**src/rtl/reg_write_queue_pkg.sv**
```systemverilog
// Shared definitions for the register-file write queue.
// Holds the register-file geometry (data/index limits, register count),
// the queue depth and the queue occupancy states, so that the top module
// and the decoder agree on every width.
package reg_write_queue_pkg;

  localparam int DATA_INDEX_LIMIT     = 31;
  localparam int REG_ADDR_INDEX_LIMIT = 4;
  localparam int NUM_OF_REG           = 32;
  localparam int QUEUE_DEPTH          = 2;

  // Queue occupancy doubles as the FSM state: the encoding is the entry count.
  typedef enum logic [1:0] {
    Q_EMPTY = 2'd0,
    Q_ONE   = 2'd1,
    Q_FULL  = 2'd2
  } q_state_e;

endpackage

```
**src/rtl/reg_write_queue_decoder.sv**
```systemverilog
// DECODER_5x32: 5-bit register index to 32-bit one-hot select.
// Built as a binary tree of 1x2 decoders, MSB first, so that it mirrors the
// 32:1 read-select tree and can be reused for read-side enables.
// Ports:
//   idx    in  5   register index
//   onehot out 32  onehot[k] = (idx == k)
module DECODER_1x2 (
  input  logic       en,
  input  logic       sel,
  output logic [1:0] y
);
  assign y = {en & sel, en & ~sel};
endmodule

module DECODER_5x32 (
  input  logic [4:0]  idx,
  output logic [31:0] onehot
);
  // Level l has 2**l enabled nodes, each split by idx[4-l] into two children.
  for (genvar l = 0; l < 5; l++) begin : lvl
    logic [(2**(l+1))-1:0] y;
    for (genvar j = 0; j < 2**l; j++) begin : node
      logic en_s;
      if (l == 0) begin : g_root
        assign en_s = 1'b1;
      end else begin : g_inner
        assign en_s = lvl[l-1].y[j];
      end
      DECODER_1x2 u_dec (
        .en  (en_s),
        .sel (idx[4-l]),
        .y   (y[2*j +: 2])
      );
    end
  end

  assign onehot = lvl[4].y;
endmodule

```
**src/rtl/reg_write_queue.sv**
```systemverilog
// reg_write_queue: write side of the 32x32 register file.
// Requests are accepted over a valid/ready handshake into a 2-entry in-order
// queue and drained one per cycle into the register array via a one-hot
// decoder. Register 0 always reads as zero.
// Ports:
//   CLK, RST (async, active low)
//   WR_VALID/WR_READY/WR_ADDR/WR_DATA  write request handshake
//   RD_ADDR   decode-stage read index, used for the hazard flag PEND_HIT
//   REG_FLAT  all registers, register k at [32k+31:32k]
//   COMMIT / COMMIT_ADDR  registered pulse + index of the entry drained
module reg_write_queue
  import reg_write_queue_pkg::*;
#(
  parameter int DATA_WIDTH = DATA_INDEX_LIMIT + 1,
  parameter int ADDR_WIDTH = REG_ADDR_INDEX_LIMIT + 1,
  parameter int DEPTH      = QUEUE_DEPTH
) (
  input  logic                             CLK,
  input  logic                             RST,
  input  logic                             WR_VALID,
  output logic                             WR_READY,
  input  logic [ADDR_WIDTH-1:0]            WR_ADDR,
  input  logic [DATA_WIDTH-1:0]            WR_DATA,
  input  logic [ADDR_WIDTH-1:0]            RD_ADDR,
  output logic                             PEND_HIT,
  output logic [DATA_WIDTH*NUM_OF_REG-1:0] REG_FLAT,
  output logic                             COMMIT,
  output logic [ADDR_WIDTH-1:0]            COMMIT_ADDR
);

  q_state_e              state_q, state_d;
  logic                  head_q, head_d;
  logic                  tail_q, tail_d;
  logic [ADDR_WIDTH-1:0] ent_addr_q [DEPTH];
  logic [ADDR_WIDTH-1:0] ent_addr_d [DEPTH];
  logic [DATA_WIDTH-1:0] ent_data_q [DEPTH];
  logic [DATA_WIDTH-1:0] ent_data_d [DEPTH];
  logic [DATA_WIDTH-1:0] regs_q [NUM_OF_REG];
  logic [DATA_WIDTH-1:0] regs_d [NUM_OF_REG];
  logic                  commit_q, commit_d;
  logic [ADDR_WIDTH-1:0] commit_addr_q, commit_addr_d;

  logic                  accept_s;
  logic                  drain_s;
  logic                  head_n_s;
  logic                  pend_s;
  logic [ADDR_WIDTH-1:0] head_addr_s;
  logic [DATA_WIDTH-1:0] head_data_s;
  logic [NUM_OF_REG-1:0] dec_onehot_s;
  logic [NUM_OF_REG-1:0] we_s;

  assign WR_READY    = (state_q != q_state_e'(DEPTH));
  assign accept_s    = WR_VALID & WR_READY;
  // Any queued entry drains at every edge; the queue never holds one back.
  assign drain_s     = (state_q != Q_EMPTY);
  assign head_n_s    = ~head_q;
  assign head_addr_s = ent_addr_q[head_q];
  assign head_data_s = ent_data_q[head_q];
  assign COMMIT      = commit_q;
  assign COMMIT_ADDR = commit_addr_q;

  DECODER_5x32 u_dec (
    .idx    (head_addr_s),
    .onehot (dec_onehot_s)
  );

  assign we_s = dec_onehot_s & {NUM_OF_REG{drain_s}};

  // Occupancy next-state: accept and drain in the same edge keep the count.
  always_comb begin
    state_d = state_q;
    case (state_q)
      Q_EMPTY: state_d = accept_s ? Q_ONE : Q_EMPTY;
      Q_ONE:   state_d = accept_s ? Q_ONE : Q_EMPTY;
      Q_FULL:  state_d = Q_ONE;  // WR_READY is low, so no accept here
      default: state_d = Q_EMPTY;
    endcase
  end

  // Queue storage and pointer updates.
  always_comb begin
    ent_addr_d = ent_addr_q;
    ent_data_d = ent_data_q;
    tail_d     = tail_q;
    head_d     = head_q;
    if (accept_s) begin
      ent_addr_d[tail_q] = WR_ADDR;
      ent_data_d[tail_q] = WR_DATA;
      tail_d             = ~tail_q;
    end else begin
      tail_d = tail_q;
    end
    if (drain_s) begin
      head_d = head_n_s;
    end else begin
      head_d = head_q;
    end
  end

  // Register array write: one strobe per edge; register 0 never stores.
  always_comb begin
    for (int k = 0; k < NUM_OF_REG; k++) begin
      if (k == 0) begin
        regs_d[k] = '0;
      end else if (we_s[k]) begin
        regs_d[k] = head_data_s;
      end else begin
        regs_d[k] = regs_q[k];
      end
    end
  end

  // Commit pulse; the index holds its last value while idle.
  always_comb begin
    commit_d      = drain_s;
    commit_addr_d = commit_addr_q;
    if (drain_s) begin
      commit_addr_d = head_addr_s;
    end else begin
      commit_addr_d = commit_addr_q;
    end
  end

  // Hazard flag: the head entry counts as pending even on its drain cycle.
  always_comb begin
    pend_s = 1'b0;
    if ((state_q != Q_EMPTY) && (ent_addr_q[head_q] == RD_ADDR)) begin
      pend_s = 1'b1;
    end else if ((state_q == Q_FULL) && (ent_addr_q[head_n_s] == RD_ADDR)) begin
      pend_s = 1'b1;
    end else begin
      pend_s = 1'b0;
    end
  end

  assign PEND_HIT = pend_s & (RD_ADDR != '0);

  for (genvar k = 0; k < NUM_OF_REG; k++) begin : g_flat
    assign REG_FLAT[k*DATA_WIDTH +: DATA_WIDTH] = regs_q[k];
  end

  // State, queue, register array and commit flops.
  always_ff @(posedge CLK or negedge RST) begin
    if (!RST) begin
      state_q       <= Q_EMPTY;
      head_q        <= 1'b0;
      tail_q        <= 1'b0;
      commit_q      <= 1'b0;
      commit_addr_q <= '0;
      for (int i = 0; i < DEPTH; i++) begin
        ent_addr_q[i] <= '0;
        ent_data_q[i] <= '0;
      end
      for (int k = 0; k < NUM_OF_REG; k++) begin
        regs_q[k] <= '0;
      end
    end else begin
      state_q       <= state_d;
      head_q        <= head_d;
      tail_q        <= tail_d;
      commit_q      <= commit_d;
      commit_addr_q <= commit_addr_d;
      for (int i = 0; i < DEPTH; i++) begin
        ent_addr_q[i] <= ent_addr_d[i];
        ent_data_q[i] <= ent_data_d[i];
      end
      for (int k = 0; k < NUM_OF_REG; k++) begin
        regs_q[k] <= regs_d[k];
      end
    end
  end

endmodule

```
**config.mk**
```make
export PLATFORM = asap7
export DESIGN_NAME = reg_write_queue
export DESIGN_NICKNAME = d
export VERILOG_FILES = /design/src/rtl/reg_write_queue_pkg.sv /design/src/rtl/reg_write_queue_decoder.sv /design/src/rtl/reg_write_queue.sv
export SDC_FILE = /design/constraint.sdc
export NUM_CORES = 1
export LEC_CHECK = 0
export BUFFER_PORTS_ARGS = -buffer_cell BUFx2_ASAP7_75t_R
export CAP_MARGIN = 25
export CORE_MARGIN = 1
export CORE_UTILIZATION = 51
export CORNER = WC
export CTS_CLUSTER_DIAMETER = 10
export DETAILED_ROUTE_END_ITERATION = 10
export PLACE_DENSITY_LB_ADDON = 0.12
export SLEW_MARGIN = 20
export SYNTH_ARGS = -nofsm -noshare
export SYNTH_HDL_FRONTEND = slang
export SYNTH_SLANG_ARGS = --single-unit
```
**constraint.sdc**
```tcl
# times in ps, capacitances in fF
create_clock -name CLK -period 480 [get_ports CLK]
set_clock_uncertainty 20 [all_clocks]
set_input_delay 96 -clock CLK [delete_from_list [all_inputs] [get_ports CLK]]
set_output_delay 96 -clock CLK [all_outputs]
set_load 2 [all_outputs]
```
==> results of run 1 <==
[Yosys cell counts, drive strengths merged]
master,n,area share [%]
AND2,42,0.53
AND4,26,0.42
AO21,853,11
AO32,8,0.13
AOI21,33,0.54
AOI22,4,0.082
BUF,383,6.8
DFFASRHQN,1075,57
INV,1007,6.2
NAND2,225,2.8
NOR2,850,10
OA21,224,3.2
OR4,8,0.12
TIEHI,1,0.0062
TIELO,1,0.0062
XNOR2,2,0.045
XOR2,4,0.090
[registers in the layout, indices dropped and copies added (netlist names)]
signal,count
COMMIT,1
COMMIT_ADDR,5
REG_FLAT,992
ent_addr_q,10
ent_data_q,64
head_q,1
state_q,1
tail_q,1
[power by group through the flow]
| stage | Clock [mW] | Sequential [mW] | Combinational, mW |
|---|---|---|---|
| floorplan | 0 | 3.86 | 3.46 |
| global placement | 0 | 3.97 | 5.22 |
| detailed placement | 0 | 3.97 | 5.26 |
| CTS | 1.56 | 3.95 | 5.40 |
| global route | 1.63 | 4.01 | 5.68 |
| finish | 1.57 | 3.97 | 5.45 |
[cells in the final DEF (no fill, tap or decap), drive strengths merged, types with 26 or more instances in the layout]
cell type	n
OA21	224
NOR2	850
AO21	853
TIELO	32
AOI21	33
INV	1023
TIEHI	1076
DFFASRHQN	1075
NAND2	225
AND4	26
AND2	42
BUF	1684
[worst reg2reg max path, delay by kind of cell, from the launching register on]
family | cells | stage delay, ps
flip-flops | 1 | 101
buffers and inverters | 5 | 201
AO/OA/AOI/OAI | 2 | 59
AND/OR/NAND/NOR | 2 | 130
[cell families after synthesis]
logic type | count (synthesis)
and+or+nand+nor | 1151
buffers and inverters | 1390
DFF | 1075
AOI/OAI and AO/OA | 1122
xor gates and xnor gates | 6
other | 2
[timing repair]
item,4_1_cts,5_1_grt
cloned,28,30
setup endpoints to repair,984,1001
gates resized for setup,143,137
hold buffers,145,5
pin swaps,16,14
endpoints found under the hold margin,97,8
setup buffers,21,26
[through the flow]
| stage | setup slack [ps] | cell area (µm²) | total power [mW] | utilization (%) | hold slack, ps |
|---|---|---|---|---|---|
| 4_1_cts | -199 | 876 | 10.9 | 63.5 | 0.00829 |
| 3_3_place_gp | -36.4 | 829 | 9.19 | 60.1 | 81.4 |
| 3_5_place_dp | -39.2 | 829 | 9.23 | 60.1 | 80.8 |
| 2_1_floorplan | -23.7 | 758 | 7.32 | - | 47.8 |
| 6_report | -187 | 889 | 11.0 | 64.5 | 23.4 |
| 5_1_grt | -209 | 889 | 11.3 | 64.5 | 17.5 |
[final cells by class]
type,instances,area share (%)
timing repair buffer,1593,16.0
tie,1108,5.45
clock buffer,91,2.70
sequential,1075,45.8
inverter,1007,4.97
tap,343,1.12
clock inverter,17,0.190
multi-input combinational,2279,23.8
[final timing paths]
check | endpoint | cells after the start | slack (ps) | start
max in group asynchronous | REG_FLAT[309] | 4 | 289 | RST
setup reg to reg | REG_FLAT[509] | 9 | -63 | head_q
hold / removal | REG_FLAT[1010] | 3 | 23 | RST
setup / recovery | PEND_HIT | 7 | -187 | head_q
hold reg to reg | REG_FLAT[114] | 2 | 82 | REG_FLAT[114]
min in group CLK | ent_data_q[61] | 5 | 33 | WR_DATA[29]
[metal layers]
layer | track usage, % | wire length [µm] | vias to the layer above
M1 | - | - | 17700
M2 | 36.2 | 6630 | 29200
M3 | 32.0 | 10200 | 4885
M4 | 6.26 | 3600 | 741
M5 | 3.51 | 853 | 6
M6 | 0 | 0 | 2
M7 | 0.0108 | 1 | -
==> flow_summary.toml, run 1 <==
[status]
status = "finished, violations left"
violations = "negative setup slack"

[critical_path]
path_class = "flop to primary output"
cp.required_ps = 364
cpMaxStageDelayCell = "DFFASRHQNx1"
max_stage_delay_ps = 101
cp_num_buf_inv = 2
endpoint_kind = "primary output"
cell_breakdown_of_the_critical_path = "BUFx3 > AND2x4 > AO21x1 > XOR2x2 > AND4x1 > AND4x1 > BUFx3"
critical-path-top-delay-family = "simple AND/OR/NAND/NOR gates"
crit_path_max_fanout = 4
start_kind = "flop"
worst_ep_arrival_time_ps = 551

[die]
placeable_core_region_um2 = 1380
floorplan.initialDensity_pct = 51.5
die_wd_um = 39.3
fp.dieH_um = 39.3
total_number_of_placement_rows = 137
boundary_pins = 1077
die_area_um2 = 1540

[logic_synthesis]
synth.cell_area_um2 = 709
synth.avg_cell_area_um2 = 0.149
combinational_family_with_the_most_area_after_synthesis = "compound AO/OA/AOI/OAI gates"
synth_cell_type_count = 28
synth_fa_ha_area_share_pct = 0
synth.yosys.seq_area_share_pct = 57.5
post_synth_and_or_nand_nor_area_fraction_pct = 14.3
ys_ff_latch = 1075
synth_compound_gate_area_share_pct = 15.0
synth-xor-area-share_pct = 0.136
syn_inst = 4746
ys_warn_count = 1

[pwr]
internal_power_mw = 6.58
combinational_fraction_of_design_power_pct = 49.6
total_switching_power_mw = 4.40
power.density_cell_area_nw_per_um2 = 12400
vdd.ir_drop.worst_v = 0.00555
fraction_of_power_spent_switching_nets_pct = 40.0
reported_leakage_power_nw = 9920
pwr-share-seq_pct = 36.1
clock_power_share_pct = 14.3

[route]
initialDrtViolationCount = 1444
antenna_violating_nets_post_route = 0
viasPerCell = 7.00
dr_total_vias = 52600
routed_wire_length_per_instance_um = 2.84
drc = 0
drt_pre_antenna_iters = 5
routed_wirelength_um = 21300

[clock_network]
cts_tree = "built"
worstSkewPairLatency_ps = 161
clock_sink_count = 1075
h-tree-depth = 2
clock-root-buffer = "BUFx8"
clkTransAtPathRegs_ps = 28
clockBufferDepth = 3
cts-buffers-inserted = 58

[timing]
clock.fmax_mhz = 1500
timing.final.max_slew_violations = 0
grt_setup_unrepaired = "true"
transition_at_the_pin_with_the_smallest_max_transition_slack_ps = 188
period_share_pct = 139
slew_headroom_pct = 41.4
timing.setup.tns_ps = -30681
setup_slack_ps = -187
setup_violations = 975
timing_hold_violations_final = 0
post-route-min-period_ps = 667

[layout]
ff_latch_area_um2 = 408
finish.cell_count_without_fillers = 7513
nets = 7167
multiInputGateArea_um2 = 211
proportion_of_layout_cells_with_a_drive_suffix_above_1_pct = 32.0
num-fill-cells = 7392
area_delta_synth_final_pct = 25.4
antenna_cells_inserted = 0

[global_route]
via_count_of_the_first_global_routing_pass = 45000
groute.usage.overall_pct = 15.8
largest_net_degree_at_the_start_of_global_routing = 64
global_route_wire_length_before_repair_um = 29400
grt_remaining_overflow = 0

[placed_design]
port_buffers = 1043
dp.final_hpwl_um = 15200
dp_cells = 7151
placer_s_final_routability_congestion_estimate = 0.594

[run]
drv.max_cap_violation_count = 0

[worst_hold_path]
hold_class = "input pin to async pin"
Power figures use the tool's default switching activity.
==> inputs of run 2 (changes only) <==
PLACE_DENSITY = 0.83   (was not set)
PLACE_DENSITY_LB_ADDON = not set   (was 0.12)
==> flow_summary.toml, run 2 (synthesized netlist as in run 1, its figures left out) <==
[status]
status = "finished, violations left"
violations = "negative setup slack"

[layout]
num-fill-cells = 5901
proportion_of_layout_cells_with_a_drive_suffix_above_1_pct = 32.2
ff_latch_area_um2 = 408
final_common_cell = "BUFx2"
finish.cell_count_without_fillers = 7509
nets = 7166
final_core_utilization_pct = 64.6
multiInputGateArea_um2 = 212
area_delta_synth_final_pct = 25.6
post-route-cell-area_um2 = 891
antenna_cells_inserted = 0
largest_reg_flops = 992
commonest_cells_after_routing_fill_and_taps_aside = "BUFx2, TIEHIx1, DFFASRHQNx1, INVx1, NOR2x1"

[clock_network]
worstSkewPairLatency_ps = 161
h-tree-depth = 2
clkTransAtPathRegs_ps = 25
clock-root-buffer = "BUFx8"
clockBufferDepth = 3
cts_tree = "built"
cts-buffers-inserted = 58
clock_sink_count = 1075

[placed_design]
dp_cells = 7157
port_buffers = 1043
postPlaceCellArea_um2 = 830
dp.final_hpwl_um = 15200
placer_s_final_routability_congestion_estimate = 0.602
dp_worst_setup_slack_ps = -84.4

[pwr]
clock_power_share_pct = 14.0
reported_leakage_power_nw = 9950
total_switching_power_mw = 4.46
fraction_of_power_spent_switching_nets_pct = 40.5
combinational_fraction_of_design_power_pct = 49.8
pwr-share-seq_pct = 36.2
internal_power_mw = 6.56
power.density_cell_area_nw_per_um2 = 12400
vdd.ir_drop.worst_v = 0.00654

[critical_path]
cell_breakdown_of_the_critical_path = "BUFx6f > AND2x4 > AO21x1 > XOR2x2 > AND4x1 > AND4x2 > BUFx6f"
worst_r2r_endpoint = "REG_FLAT[537]"
cpMaxStageDelayCell = "DFFASRHQNx1"
cpMostUsedCell = "BUFx6f"
timing.rr.start = "head_q"
start_kind = "flop"
critical-path-top-delay-family = "simple AND/OR/NAND/NOR gates"
worst_case_reg_to_reg_path_depth = 11
endpoint_kind = "primary output"
max_stage_delay_ps = 93
worst_ep_arrival_time_ps = 570
crit_path_max_fanout = 5
rrSetupSlack_ps = -91
cp.required_ps = 364
path_class = "flop to primary output"
cp_num_buf_inv = 2

[worst_hold_path]
hold_depth = 4
hp-start = "WR_ADDR[1]"
hold_class = "input pin to flop"
hold_path_end = "ent_addr_q[6]"

[die]
fp.dieH_um = 39.3
floorplan.initialDensity_pct = 51.5
placeable_core_region_um2 = 1380
total_number_of_placement_rows = 137
boundary_pins = 1077
die_area_um2 = 1540
die_wd_um = 39.3

[global_route]
grt_remaining_overflow = 0
global_route_wire_length_before_repair_um = 29600
via_count_of_the_first_global_routing_pass = 46700
largest_net_degree_at_the_start_of_global_routing = 78
groute.usage.overall_pct = 15.8

[timing]
timing_hold_violations_final = 0
period_share_pct = 143
post-route-min-period_ps = 686
clock.fmax_mhz = 1460
transition_at_the_pin_with_the_smallest_max_transition_slack_ps = 207
setup_violations = 993
setup_slack_ps = -206
timing.final.max_slew_violations = 0
slew_headroom_pct = 35.4
grt_setup_unrepaired = "true"
timing.setup.tns_ps = -59705

[run]
drv.max_cap_violation_count = 0

[route]
dr_total_vias = 53200
routed_wire_length_per_instance_um = 2.87
drc = 0
drt_pre_antenna_iters = 5
antenna_violating_nets_post_route = 0
initialDrtViolationCount = 1562
routed_wirelength_um = 21600
viasPerCell = 7.08
==> run 2: repair_timing <==
item                                   CTS  global route
hold buffers                           145             3
setup endpoints to repair              993           994
setup buffers                           28            18
cloned                                  36            18
pin swaps                               24            11
resized for setup                      176           120
endpoints found under the hold margin  172             4
==> run 2: worst register-to-register path: cells and delay by family (launching register included) <==
kind | cells | stage delay (ps)
simple gates | 2 | 154
flops | 1 | 93
compound gates | 2 | 58
buf+inv | 7 | 218
==> run 2: per-layer routing <==
metal  vias to the layer above  track usage, %  routed length, µm
M3                        6016            32.8              10700
M6                           0               0                  2
M7                           -               0                  0
M5                           4            3.95                955
M4                         884            6.53               4120
M1                       17700               -                  -
M2                       28500            34.6               5780
==> run 2: cell type report <==
type	instances	share of cell area, %
Timing Repair Buffer	1592	16.1
Tie cell	1108	5.44
Clock inverter	19	0.332
Inverter	1007	4.95
Tap cell	343	1.12
Clock buffer	86	2.55
Sequential cell	1075	45.7
Multi-Input combinational cell	2279	23.8
==> run 2: how the worst max path moves through the flow <==
stage	start	endpoint	slack, ps	cells after the start
floorplan	head_q	PEND_HIT	-24	7
global placement	head_q	PEND_HIT	-82	6
detailed placement	head_q	PEND_HIT	-84	7
CTS	head_q	PEND_HIT	-217	7
global route	head_q	PEND_HIT	-228	7
finish	head_q	PEND_HIT	-206	7
==> run 2: metrics by stage <==
| stage | hold WS [ps] | total power, mW |
|---|---|---|
| after floorplan | 47.8 | 7.32 |
| after global placement | 80.8 | 9.14 |
| after detailed placement | 81.1 | 9.22 |
| after CTS | 0.801 | 10.9 |
| after global routing | 2.20 | 11.3 |
| final | 17.0 | 11.0 |
==> run 2: power groups by stage <==
stage / Combinational, mW / Clock (mW) / Sequential, mW
2_1_floorplan: 3.46 / 0 / 3.86
3_3_place_gp: 5.18 / 0 / 3.96
3_5_place_dp: 5.25 / 0 / 3.97
4_1_cts: 5.40 / 1.53 / 3.95
5_1_grt: 5.69 / 1.59 / 4.02
6_report: 5.50 / 1.55 / 3.99
